$ cat src/rtl/fifo_to_ram_drain.sv
// rtl/fifo_to_ram_drain.sv - drains a dcfifo read port into a single-port RAM, one word per transaction
module fifo_to_ram_drain #(
    parameter int DATA_W       = 32,
    parameter int ADDR_W       = 8,
    parameter int FIFO_LATENCY = 1,
    parameter int WRAP_EN      = 0,
    parameter int IDLE_TIMEOUT = 16
) (
    input  logic              clk_i,
    input  logic              reset_i,
    input  logic              clear_i,
    input  logic              enable_i,
    input  logic              rdempty_i,
    input  logic [DATA_W-1:0] fifo_data_i,
    output logic              rdreq_o,
    output logic              wren_o,
    output logic [ADDR_W-1:0] addr_o,
    output logic [DATA_W-1:0] wdata_o,
    output logic [ADDR_W:0]   word_count_o,
    output logic              ram_full_o,
    output logic              busy_o,
    output logic              done_o
);
    localparam int TO_W = $clog2(IDLE_TIMEOUT + 1);
    localparam logic [1:0] LAT_LOAD = (FIFO_LATENCY > 0) ? 2'(FIFO_LATENCY - 1) : 2'd0;

    typedef enum logic [2:0] {IDLE, READ, LAT, WRITE, WAIT, FULL} state_t;

    state_t            state, state_n;
    logic [1:0]        lat_cnt, lat_cnt_n;
    logic [TO_W-1:0]   to_cnt, to_cnt_n;
    logic [ADDR_W-1:0] addr_n;
    logic [DATA_W-1:0] wdata_n;
    logic [ADDR_W:0]   count_n;
    logic              full_n;
    logic              done_n;
    logic              start_read;

    assign start_read = enable_i && !rdempty_i;
    assign rdreq_o    = (state == READ);
    assign wren_o     = (state == WRITE);
    assign busy_o     = (state != IDLE);

    always_ff @(posedge clk_i or posedge reset_i) begin
        if (reset_i) begin
            state        <= IDLE;
            lat_cnt      <= '0;
            to_cnt       <= '0;
            addr_o       <= '1;
            wdata_o      <= '0;
            word_count_o <= '0;
            ram_full_o   <= 1'b0;
            done_o       <= 1'b0;
        end else begin
            state        <= state_n;
            lat_cnt      <= lat_cnt_n;
            to_cnt       <= to_cnt_n;
            addr_o       <= addr_n;
            wdata_o      <= wdata_n;
            word_count_o <= count_n;
            ram_full_o   <= full_n;
            done_o       <= done_n;
        end
    end

    always_comb begin
        state_n   = state;
        lat_cnt_n = lat_cnt;
        to_cnt_n  = to_cnt;
        addr_n    = addr_o;
        wdata_n   = wdata_o;
        count_n   = word_count_o;
        full_n    = ram_full_o;
        done_n    = 1'b0;

        // clear drops any requested-but-unwritten word; wdata keeps its last value
        if (clear_i) begin
            state_n   = IDLE;
            lat_cnt_n = '0;
            to_cnt_n  = '0;
            addr_n    = '1;
            count_n   = '0;
            full_n    = 1'b0;
        end else begin
            case (state)
                IDLE: begin
                    if (start_read) begin
                        state_n = READ;
                        addr_n  = addr_o + 1'b1;
                        count_n = '0;
                    end
                end
                READ: begin
                    if (FIFO_LATENCY == 0) begin
                        wdata_n = fifo_data_i;
                        state_n = WRITE;
                    end else begin
                        lat_cnt_n = LAT_LOAD;
                        state_n   = LAT;
                    end
                end
                LAT: begin
                    if (lat_cnt == 2'd0) begin
                        wdata_n = fifo_data_i;
                        state_n = WRITE;
                    end else begin
                        lat_cnt_n = lat_cnt - 1'b1;
                    end
                end
                WRITE: begin
                    count_n = word_count_o + 1'b1;
                    if (WRAP_EN == 0 && addr_o == '1) begin
                        state_n = FULL;
                        full_n  = 1'b1;
                    end else if (start_read) begin
                        state_n = READ;
                        addr_n  = addr_o + 1'b1;
                    end else begin
                        state_n  = WAIT;
                        to_cnt_n = '0;
                    end
                end
                WAIT: begin
                    if (start_read) begin
                        state_n  = READ;
                        addr_n   = addr_o + 1'b1;
                        to_cnt_n = '0;
                    end else begin
                        to_cnt_n = to_cnt + 1'b1;
                        if (to_cnt_n == TO_W'(IDLE_TIMEOUT)) begin
                            state_n = IDLE;
                            done_n  = 1'b1;
                            addr_n  = '1;
                        end
                    end
                end
                FULL: begin
                    state_n = FULL;
                end
                default: begin
                    state_n = IDLE;
                end
            endcase
        end
    end
endmodule

$ cat config.mk
export PLATFORM = asap7
export DESIGN_NAME = fifo_to_ram_drain
export DESIGN_NICKNAME = d
export VERILOG_FILES = /design/src/rtl/fifo_to_ram_drain.sv
export SDC_FILE = /design/constraint.sdc
export NUM_CORES = 1
export LEC_CHECK = 0
export BUFFER_PORTS_ARGS = -buffer_cell BUFx2_ASAP7_75t_R
export CORE_ASPECT_RATIO = 1.75
export CORE_MARGIN = 0.75
export CORE_UTILIZATION = 59
export CORNER = TC
export CTS_BUF_LIST = BUFx8_ASAP7_75t_R
export DETAILED_ROUTE_END_ITERATION = 6
export GPL_TIMING_DRIVEN = 0
export PLACE_DENSITY = 0.9
export SYNTH_ARGS = -nofsm -noshare
export SYNTH_HDL_FRONTEND = slang
export SYNTH_SLANG_ARGS = --single-unit
$ cat constraint.sdc
# times in ps, capacitances in fF
create_clock -name clk_i -period 482 [get_ports clk_i]
set_input_delay 96.4 -clock clk_i [delete_from_list [all_inputs] [get_ports clk_i]]
set_output_delay 96.4 -clock clk_i [all_outputs]
set_load 10 [all_outputs]
==> results by group, run 1 <==
Logic synthesis
  – Sequential area share after synthesis: 48.65%
  – Largest cells by area after synthesis: DFFASRHQNx1 (49%), OA21x2 (9.4%), NAND2x1 (7.0%)
  – Avg Cell Area, Syn: 0.1398 um^2
  – Largest area contributor in the netlist: DFFASRHQNx1
  – Synth Flop Type: DFFASRHQNx1
  – Asr flop ratio synth: 100.0%
  – Yosys Warn Count: 1
  – Top cells by count, synth: INVx1 (70), DFFASRHQNx1 (61), OA21x2 (44)
  – Top-count cell post-synth: INVx1
  – Yosys top cell area share: 48.65%
  – Mapped Cells: 340
  – Yosys cell types: 34
  – Post-synthesis register bit count: 61
  – Mapped Area: 47.53 um^2

Routing
  – 1st-iter DRT viols: 20
  – Residual DRC count: 0
  – M4 WL: 95 um
  – Vias: 3577
  – First-pass DRT Iterations: 4
  – Post-DR wirelength/cell: 1.570 um
  – M3 wire length: 502 um
  – Vias per inst: 6.032
  – Routed WL: 931 um
  – Post-DRT Antenna Nets: 0
  – M2 wire length: 274 um

Flow run
  – Max Cap Viol: 0

Placed design
  – Worst slack at placement: 153.9 ps
  – PortBufs: 89
  – Dpl cell area: 59.81 um^2
  – Dpl hpwl: 733.6 um
  – Placed insts: 577
  – RD Place Congestion: 0.5897

STA
  – Max_slew headroom: 76.89%
  – Tcrit/Tclk final: 71.32%
  – Final setup margin: 138.2 ps
  – Clk_skew: 2.594 ps
  – Worst-margin pin slew: 73.96 ps
  – Max-slew violation count: 0
  – Period minus WS final: 343.8 ps
  – Final Hold Vio Count: 0
  – Final TNS setup: 0 ps
  – Setup violators final: 0
  – Fmax: 2.909 GHz
  – RSZ-0062 raised after global routing: no

Floorplan
  – Overall die height: 13.37 um
  – Die area: 110.8 um^2
  – Site Rows: 43
  – Core area: 78.37 um^2
  – Top-Level Pins: 91
  – Initial core utilization: 60.65%
  – Die Width: 8.284 um

Critical path
  – Critical path cell sequence: BUFx2 > AND3x1 > INVx1 > BUFx2
  – Crit path max-delay family: buffers and inverters
  – CP bufs+invs: 3
  – Critical Path AT: 247 ps
  – Crit end category: output port
  – Critical-path top delay cell: DFFASRHQNx1
  – WP data required: 386 ps
  – Stages on the worst setup path: 4
  – Crit path launch type: flip-flop
  – Most used cell along the critical path: BUFx2
  – Crit path kind: reg2out
  – Max stage delay on crit path: 77 ps
  – Critical-path maximum fanout: 10
  – Worst r2r path cells: 6

Run status
  – Status: complete, no violations

Power
  – Leakage power: 44.95 nW
  – Max VDD drop: 5239 uV
  – Power Density: 13750 nW/um^2
  – Power Total: 0.8499 mW

GRT
  – First-pass GRT wire length: 1521 um
  – Vias in the first global route: 3513
  – Gr ovfl total: 0
  – Largest net degree at the start of global routing: 31
  – Total GRT Usage: 10.78%

Finish
  – Share of cells above drive strength 1: 40.24%
  – Fin nets: 539
  – Final Instance Area: 61.79 um^2
  – Final Non-Filler Cells: 593
  – Antenna cells: 0
  – Syn-to-layout area delta: 30.00%

CTS
  – CTS tree: done
  – Postcts setup bufs: 0
  – Clock slew at reported path FFs: 14 ps
  – Clock buffer depth: 2
  – CTS Root Cell: BUFx8
  – H-Tree Depth: 3
  – Post-CTS Resized: 0
  – CTS Hold Bufs: 0
  – CTS Sinks: 61
  – CTS Buf Count: 9
  – Clock latency on the worst-skew pair: 52 ps

Worst hold path
  – Min-Delay Path Class: in2async
## per-layer routing
metal	global-route usage (%)	vias up	part of all wire (%)
M1	-	1372	-
M2	19.80	1893	29
M3	23.53	254	54
M4	3.830	58	10
M5	5.518	0	6.3
M6	0	0	0
M7	0	-	0
## area by class of cell
type                       count  area (um^2)
multi-input combinational    191        19.64
clock buffer                   9        1.575
clock inverter                 7       0.4082
tie                           61        2.668
fill                         366        16.58
tap                           86        2.508
timing repair buffer          91        7.130
buffer                        15        1.545
inverter                      72        3.193
sequential                    61        23.12
## placed cells by master (no fill, tap or decap), drive strengths merged, types with 2 or more instances in the layout
master and n:
OA22 6, OAI21 5, OR2 6, AO31 4, INV 79, OA21 44
AO21 19, AND3 11, AO22 2, TIEHI 61, OR3 11, AND2 7
BUF 115, OA211 11, AOI21 2, NOR2 7, OR4 7, NAND2 38
AND4 3, DFFASRHQN 61
## state kept, by name, summed over array words and instances, names as in the netlist
register and flops:
wdata_o 32, word_count_o 9, addr_o 8, to_cnt 5, state 3, lat_cnt 2
done_o 1, ram_full_o 1
## power by group
part	switching, mW	total, mW	internal, mW
clock network	0.0559	0.123	0.0669
logic	0.308	0.474	0.166
registers	0.0417	0.253	0.211
total	0.406	0.850	0.444
## logic make-up (layout without fill, tap and decap cells)
family          count (synthesis)  count (layout)  synth area share, %
compound gates                 98              98                23.25
buf+inv                        87             194                9.939
other cells                     1              61              0.09202
xor+xnor                        1               1               0.3374
simple gates                   92              92                17.73
flops                          61              61                48.65
## path summary, 6_finish.rpt
check	from	end	slack (ps)
setup / recovery	state[1]	busy_o	138
hold reg to reg	word_count_o[3]	word_count_o[3]	64
min in group clk_i	word_count_o[3]	word_count_o[3]	64
setup reg to reg	addr_o[2]	addr_o[1]	175
hold / removal	reset_i	wdata_o[2]	52
max in group asynchronous	reset_i	addr_o[2]	323
## stage by stage
step                      util (%)  hold WS (ps)
final                        78.85         52.20
after global routing         78.85         51.01
after CTS                    78.85         52.06
after detailed placement     76.32         64.55
after global placement       75.48         63.72
after floorplan                  -         59.24
No activity file was read; power rests on OpenSTA's default activity.
==> run 2, diff against run 1 <==
--- a/config.mk
+++ b/config.mk
@@ -8,12 +8,12 @@
 export BUFFER_PORTS_ARGS = -buffer_cell BUFx2_ASAP7_75t_R
 export CORE_ASPECT_RATIO = 1.75
 export CORE_MARGIN = 0.75
-export CORE_UTILIZATION = 59
+export CORE_UTILIZATION = 56
 export CORNER = TC
 export CTS_BUF_LIST = BUFx8_ASAP7_75t_R
 export DETAILED_ROUTE_END_ITERATION = 6
 export GPL_TIMING_DRIVEN = 0
-export PLACE_DENSITY = 0.9
+export PLACE_DENSITY = 0.87
 export SYNTH_ARGS = -nofsm -noshare
 export SYNTH_HDL_FRONTEND = slang
 export SYNTH_SLANG_ARGS = --single-unit
==> constraint.sdc (replaced) <==
# times in ps, capacitances in fF
create_clock -name clk_i -period 340 [get_ports clk_i]
set_input_delay 68 -clock clk_i [delete_from_list [all_inputs] [get_ports clk_i]]
set_output_delay 68 -clock clk_i [all_outputs]
set_load 10 [all_outputs]
==> results by group, run 2 (same netlist as run 1, synthesis figures left out) <==
CTS
  – Post-CTS Resized: 0 (unchanged)
  – CTS Buf Count: 9 (unchanged)
  – CTS Hold Bufs: 0 (unchanged)
  – Clock buffer depth: 2 (unchanged)
  – Clock slew at reported path FFs: 14 ps (about the same)
  – H-Tree Depth: 3 (unchanged)
  – CTS tree: done (unchanged)
  – Postcts setup bufs: 0 (unchanged)
  – CTS Root Cell: BUFx8 (unchanged)
  – Clock latency on the worst-skew pair: 53 ps (was 52 ps)
  – CTS Sinks: 61 (unchanged)

Critical path
  – Reg-to-reg setup timing slack: 28 ps (was 175 ps)
  – WP data required: 272 ps (was 386 ps)
  – Critical Path AT: 246 ps (was 247 ps)
  – Crit end category: output port (unchanged)
  – Crit path kind: reg2out (unchanged)
  – Critical-path maximum fanout: 10 (unchanged)
  – Crit path launch type: flip-flop (unchanged)

STA
  – Setup violators final: 0 (unchanged)
  – Clk_skew: 2.858 ps (was 2.594 ps)
  – Period minus WS final: 314.3 ps
  – Max-slew violation count: 0 (unchanged)
  – Tcrit/Tclk final: 92.43%
  – Fmax: 3.182 GHz
  – Final setup margin: 25.74 ps (was 138.2 ps)
  – Worst-margin pin slew: 74.50 ps (was 73.96 ps)
  – Max_slew headroom: 76.72% (was 76.89%)
  – Final Hold Vio Count: 0 (unchanged)
  – WHS: 29.13 ps (was 52.20 ps)
  – RSZ-0062 raised after global routing: no (unchanged)

Power
  – Leakage power: 45.25 nW (was 44.95 nW)
  – Power Total: 1.221 mW (was 0.8499 mW)
  – P_sw: 0.5733 mW (was 0.4056 mW)
  – Power Density: 19690 nW/um^2 (was 13750 nW/um^2)
  – Clock power frac: 15.6% (was 14.5%)
  – Switch share: 46.96% (was 47.73%)
  – Seq pwr share: 29.3% (was 29.7%)
  – Max VDD drop: 3615 uV (was 5239 uV)
  – Internal power: 0.6476 mW (was 0.4442 mW)
  – Combinational power share: 55.1% (was 55.8%)

Finish
  – Most frequent cells in the layout: BUFx2 (93), INVx1 (69), DFFASRHQNx1 (61), TIEHIx1 (61), OA21x2 (44) (was BUFx2 (93), INVx1 (71), DFFASRHQNx1 (61), TIEHIx1 (61), OA21x2 (44))
  – Largest regs: wdata_o x32, word_count_o x9, addr_o x8 (unchanged)
  – Final Instance Area: 62.01 um^2 (was 61.79 um^2)
  – Most common cell after layout, fill and taps aside: BUFx2 (unchanged)
  – Share of cells above drive strength 1: 40.51% (was 40.24%)
  – Antenna cells: 0 (unchanged)
  – Final Non-Filler Cells: 594 (was 593)
  – Fin nets: 539 (unchanged)
  – Syn-to-layout area delta: 30.46% (was 30.00%)
  – Largest register FFs: 32 (unchanged)
  – Most flops, register: wdata_o (unchanged)

Routing
  – Post-DRT Antenna Nets: 0 (unchanged)
  – First-pass DRT Iterations: 3 (was 4)
  – Vias per inst: 6.096 (was 6.032)
  – Post-DR wirelength/cell: 1.559 um (was 1.570 um)
  – 1st-iter DRT viols: 41 (was 20)
  – Vias: 3621 (was 3577)
  – Residual DRC count: 0 (unchanged)
  – M2 wire length: 287 um (was 274 um)
  – M4 WL: 94 um (was 95 um)
  – Routed WL: 926 um (was 931 um)
  – M3 wire length: 494 um (was 502 um)

Placed design
  – PortBufs: 89 (unchanged)
  – Worst slack at placement: 35.57 ps (was 153.9 ps)
  – RD Place Congestion: 0.5599 (was 0.5897)
  – Placed insts: 579 (was 577)
  – Dpl hpwl: 722.8 um (was 733.6 um)
  – Dpl cell area: 59.81 um^2 (unchanged)

Floorplan
  – Site Rows: 44 (was 43)
  – Core area: 82.11 um^2 (was 78.37 um^2)
  – Top-Level Pins: 91 (unchanged)
  – Initial core utilization: 57.88% (was 60.65%)
  – Overall die height: 13.69 um (was 13.37 um)
  – Die Width: 8.464 um (was 8.284 um)
  – Die area: 115.8 um^2 (was 110.8 um^2)

GRT
  – Total GRT Usage: 10.37% (was 10.78%)
  – Gr ovfl total: 0 (unchanged)
  – First-pass GRT wire length: 1519 um (was 1521 um)
  – Vias in the first global route: 3463 (was 3513)
  – Largest net degree at the start of global routing: 30 (was 31)

Worst hold path
  – Min-Delay Path Class: in2async (unchanged)

Flow run
  – Max Cap Viol: 0 (unchanged)

Run status
  – Status: complete, no violations (unchanged)
run 2: cell count changes in the layout (fill, tap and decap cells not counted):
cell | previous run | this run
INVx1 | 71 | 69
INVx4 | 0 | 1
INVx2 | 6 | 5
INVx3 | 2 | 1
BUFx8 | 9 | 11
BUFx16f | 2 | 1
BUFx12f | 0 | 1
run 2: area by class of cell:
type / instances / area, um^2
buffer: 15 / 1.545
clock buffer: 11 / 1.925
clock inverter: 4 / 0.2770
fill: 442 / 20.11
inverter: 72 / 3.193
multi-input combinational: 191 / 19.64
sequential: 61 / 23.12
tap: 88 / 2.566
tie: 61 / 2.668
timing repair buffer: 91 / 7.071
run 2: path summary, 6_finish.rpt:
path,startpoint,endpoint,cells past startpoint
setup reg to reg,addr_o[2],addr_o[7],6
setup / recovery,state[2],busy_o,4
min in group clk_i,fifo_data_i[23],wdata_o[23],2
hold / removal,reset_i,wdata_o[4],2
hold reg to reg,word_count_o[3],word_count_o[3],1
max in group asynchronous,reset_i,addr_o[2],4
run 2: metal layers:
layer | global-route usage [%] | vias up | part of all wire (%)
M7 | 0 | - | 0
M2 | 20.44 | 1947 | 31
M5 | 4.934 | 0 | 5.4
M6 | 0 | 0 | 0
M4 | 3.444 | 60 | 10
M3 | 21.87 | 243 | 53
M1 | - | 1371 | -
run 2: worst max-delay path: stages, from the launching register on:
cell	delay (ps)
DFFASRHQNx1	73
BUFx2	44
AND3x1	31
INVx1	8
BUFx2	35
run 2: metrics by stage:
stage / TNS (ps) / utilization (%)
after CTS: 0 / 75.51
after floorplan: 0 / -
after global routing: 0 / 75.51
after global placement: -375.8 / 72.11
after detailed placement: 0 / 72.83
final: 0 / 75.51
run 2: power by group through the flow:
stage	Combinational [mW]	Sequential, mW	Clock (mW)
6_report	0.672	0.358	0.191
3_5_place_dp	0.672	0.362	0
4_1_cts	0.674	0.358	0.193
5_1_grt	0.693	0.363	0.200
2_1_floorplan	0.555	0.355	0
3_3_place_gp	0.663	0.360	0
==> run 3, diff against run 2 <==
--- a/config.mk
+++ b/config.mk
@@ -12,7 +12,6 @@
 export CORNER = TC
 export CTS_BUF_LIST = BUFx8_ASAP7_75t_R
 export DETAILED_ROUTE_END_ITERATION = 6
-export GPL_TIMING_DRIVEN = 0
 export PLACE_DENSITY = 0.87
 export SYNTH_ARGS = -nofsm -noshare
 export SYNTH_HDL_FRONTEND = slang
==> results by group, run 3 (same netlist as run 1, synthesis figures left out) <==
Run status
  – Status: complete, no violations (unchanged)

Power
  – Switch share: 47.33% (was 46.96%)
  – Seq pwr share: 30.3% (was 29.3%)
  – Clock power frac: 14.7% (was 15.6%)
  – Power Total: 1.196 mW (was 1.221 mW)
  – Combinational power share: 55.0% (was 55.1%)
  – Leakage power: 42.43 nW (was 45.25 nW)
  – Max VDD drop: 3827 uV (was 3615 uV)
  – P_sw: 0.5660 mW (was 0.5733 mW)
  – Internal power: 0.6297 mW (was 0.6476 mW)
  – Power Density: 19730 nW/um^2 (was 19690 nW/um^2)

Placed design
  – Placed insts: 572 (was 579)
  – PortBufs: 90 (was 89)
  – RD Place Congestion: 0.5417 (was 0.5599)
  – Dpl hpwl: 699.6 um (was 722.8 um)

STA
  – Worst-margin pin slew: 113.3 ps (was 74.50 ps)
  – Fmax: 3.116 GHz (was 3.182 GHz)
  – Period minus WS final: 321.0 ps (was 314.3 ps)
  – Final Hold Vio Count: 0 (unchanged)
  – Tcrit/Tclk final: 94.40% (was 92.43%)
  – Max-slew violation count: 0 (unchanged)
  – RSZ-0062 raised after global routing: no (unchanged)
  – Max_slew headroom: 64.59% (was 76.72%)
  – Setup violators final: 0 (unchanged)
  – Final TNS setup: 0 ps (unchanged)
  – Clk_skew: 3.028 ps (was 2.858 ps)

Worst hold path
  – Min-Delay Path Class: in2async (unchanged)

GRT
  – Largest net degree at the start of global routing: 65 (was 30)
  – Total GRT Usage: 9.934% (was 10.37%)
  – Vias in the first global route: 3382 (was 3463)
  – First-pass GRT wire length: 1463 um (was 1519 um)
  – Gr ovfl total: 0 (unchanged)

CTS
  – CTS Root Cell: BUFx8 (unchanged)
  – Post-CTS Resized: 0 (unchanged)
  – CTS Hold Bufs: 0 (unchanged)
  – CTS Sinks: 61 (unchanged)
  – CTS Buf Count: 9 (unchanged)
  – Clock buffer depth: 2 (unchanged)
  – Clock slew at reported path FFs: 13 ps (was 14 ps)
  – Clock latency on the worst-skew pair: 52 ps (was 53 ps)
  – Postcts setup bufs: 0 (unchanged)
  – CTS tree: done (unchanged)
  – H-Tree Depth: 3 (unchanged)

Finish
  – Largest regs: wdata_o x32, word_count_o x9, addr_o x8 (unchanged)
  – Antenna cells: 0 (unchanged)
  – Most common cell after layout, fill and taps aside: BUFx2 (unchanged)
  – Number of fill cells in the layout: 415 (was 442)
  – Most flops, register: wdata_o (unchanged)
  – Syn-to-layout area delta: 27.48% (was 30.46%)
  – Fin nets: 532 (was 539)
  – Share of cells above drive strength 1: 39.08% (was 40.51%)
  – Largest register FFs: 32 (unchanged)
  – Most frequent cells in the layout: BUFx2 (90), INVx1 (72), DFFASRHQNx1 (61), TIEHIx1 (61), OA21x2 (44) (was BUFx2 (93), INVx1 (69), DFFASRHQNx1 (61), TIEHIx1 (61), OA21x2 (44))
  – Final Non-Filler Cells: 587 (was 594)

Routing
  – Vias: 3481 (was 3621)
  – Post-DRT Antenna Nets: 0 (unchanged)
  – Routed WL: 905 um (was 926 um)
  – Vias per inst: 5.930 (was 6.096)
  – Residual DRC count: 0 (unchanged)
  – First-pass DRT Iterations: 4 (was 3)
  – Post-DR wirelength/cell: 1.542 um (was 1.559 um)
  – 1st-iter DRT viols: 78 (was 41)

Floorplan
  – Top-Level Pins: 91 (unchanged)
  – Core area: 82.11 um^2 (unchanged)
  – Initial core utilization: 57.88% (unchanged)
  – Site Rows: 44 (unchanged)
  – Overall die height: 13.69 um (unchanged)
  – Die area: 115.8 um^2 (unchanged)
  – Die Width: 8.464 um (unchanged)

Critical path
  – Max stage delay on crit path: 93 ps (was 73 ps)
  – Critical-path maximum fanout: 9 (was 10)
  – CP bufs+invs: 3 (unchanged)
  – WP data required: 272 ps (about the same)
  – Crit path kind: reg2out (unchanged)
  – Critical-path top delay cell: DFFASRHQNx1 (unchanged)
  – Crit end category: output port (unchanged)
  – Crit path max-delay family: flip-flops (was buffers and inverters)
  – Critical Path AT: 253 ps (was 246 ps)
  – Crit path launch type: flip-flop (unchanged)
  – Critical path cell sequence: BUFx3 > AND3x1 > INVx1 > BUFx2 (was BUFx2 > AND3x1 > INVx1 > BUFx2)

Flow run
  – Max Cap Viol: 0 (unchanged)
-- run 3: changes by cell type in the layout (fill, tap and decap cells not counted) --
cell     change
BUFx3        +2
BUFx12f      -1
INVx1        +3
INVx4        -1
BUFx16f      -1
INVx3        -1
BUFx8        -1
BUFx2        -3
BUFx6f       -4
-- run 3: final timing paths --
path                                 start         endpoint  slack, ps  cells past startpoint
max                               state[1]           busy_o         19                      4
min                                reset_i  word_count_o[3]         38                      2
max reg2reg                       state[2]      wdata_o[24]         19                      6
min reg2reg                word_count_o[3]  word_count_o[3]         65                      1
max in group asynchronous          reset_i       wdata_o[0]        199                      3
min in group clk_i         fifo_data_i[11]      wdata_o[11]         39                      2
-- run 3: final cells by class --
cell class,instances,area [um^2],share of cell area [%]
multi-input cells,191,19.64,32.41
well taps,88,2.566,4.235
clock buffers,10,1.750,2.887
repair buffers,99,7.407,12.22
tie cells,61,2.668,4.403
clock inverters,5,0.2479,0.4090
inverters,72,3.193,5.269
flip-flops and latches,61,23.12,38.16
-- run 3: per-layer routing --
metal	up-vias	routed length (um)	track usage [%]
M4	51	73	3.333
M7	-	0	0
M5	0	39	4.183
M1	1357	-	-
M2	1870	298	19.37
M6	0	0	0
M3	203	494	21.50
-- run 3: stage by stage --
stage                     util [%]  instance area [um^2]  hold slack (ps)  setup slack, ps
after global placement       71.36                 58.60            63.79            34.53
after floorplan                  -                 50.16            59.24            26.11
final                        73.79                 60.59            38.33            19.04
after CTS                    73.79                 60.59            37.24            16.07
after global routing         73.79                 60.59            35.73            8.009
after detailed placement     71.36                 58.60            64.36            29.62
-- run 3: power groups by stage --
stage	Sequential (mW)	Clock (mW)	Combinational (mW)
after floorplan	0.355	0	0.555
after global placement	0.365	0	0.652
after detailed placement	0.366	0	0.658
after CTS	0.362	0.179	0.660
after global routing	0.367	0.186	0.678
final	0.362	0.176	0.658
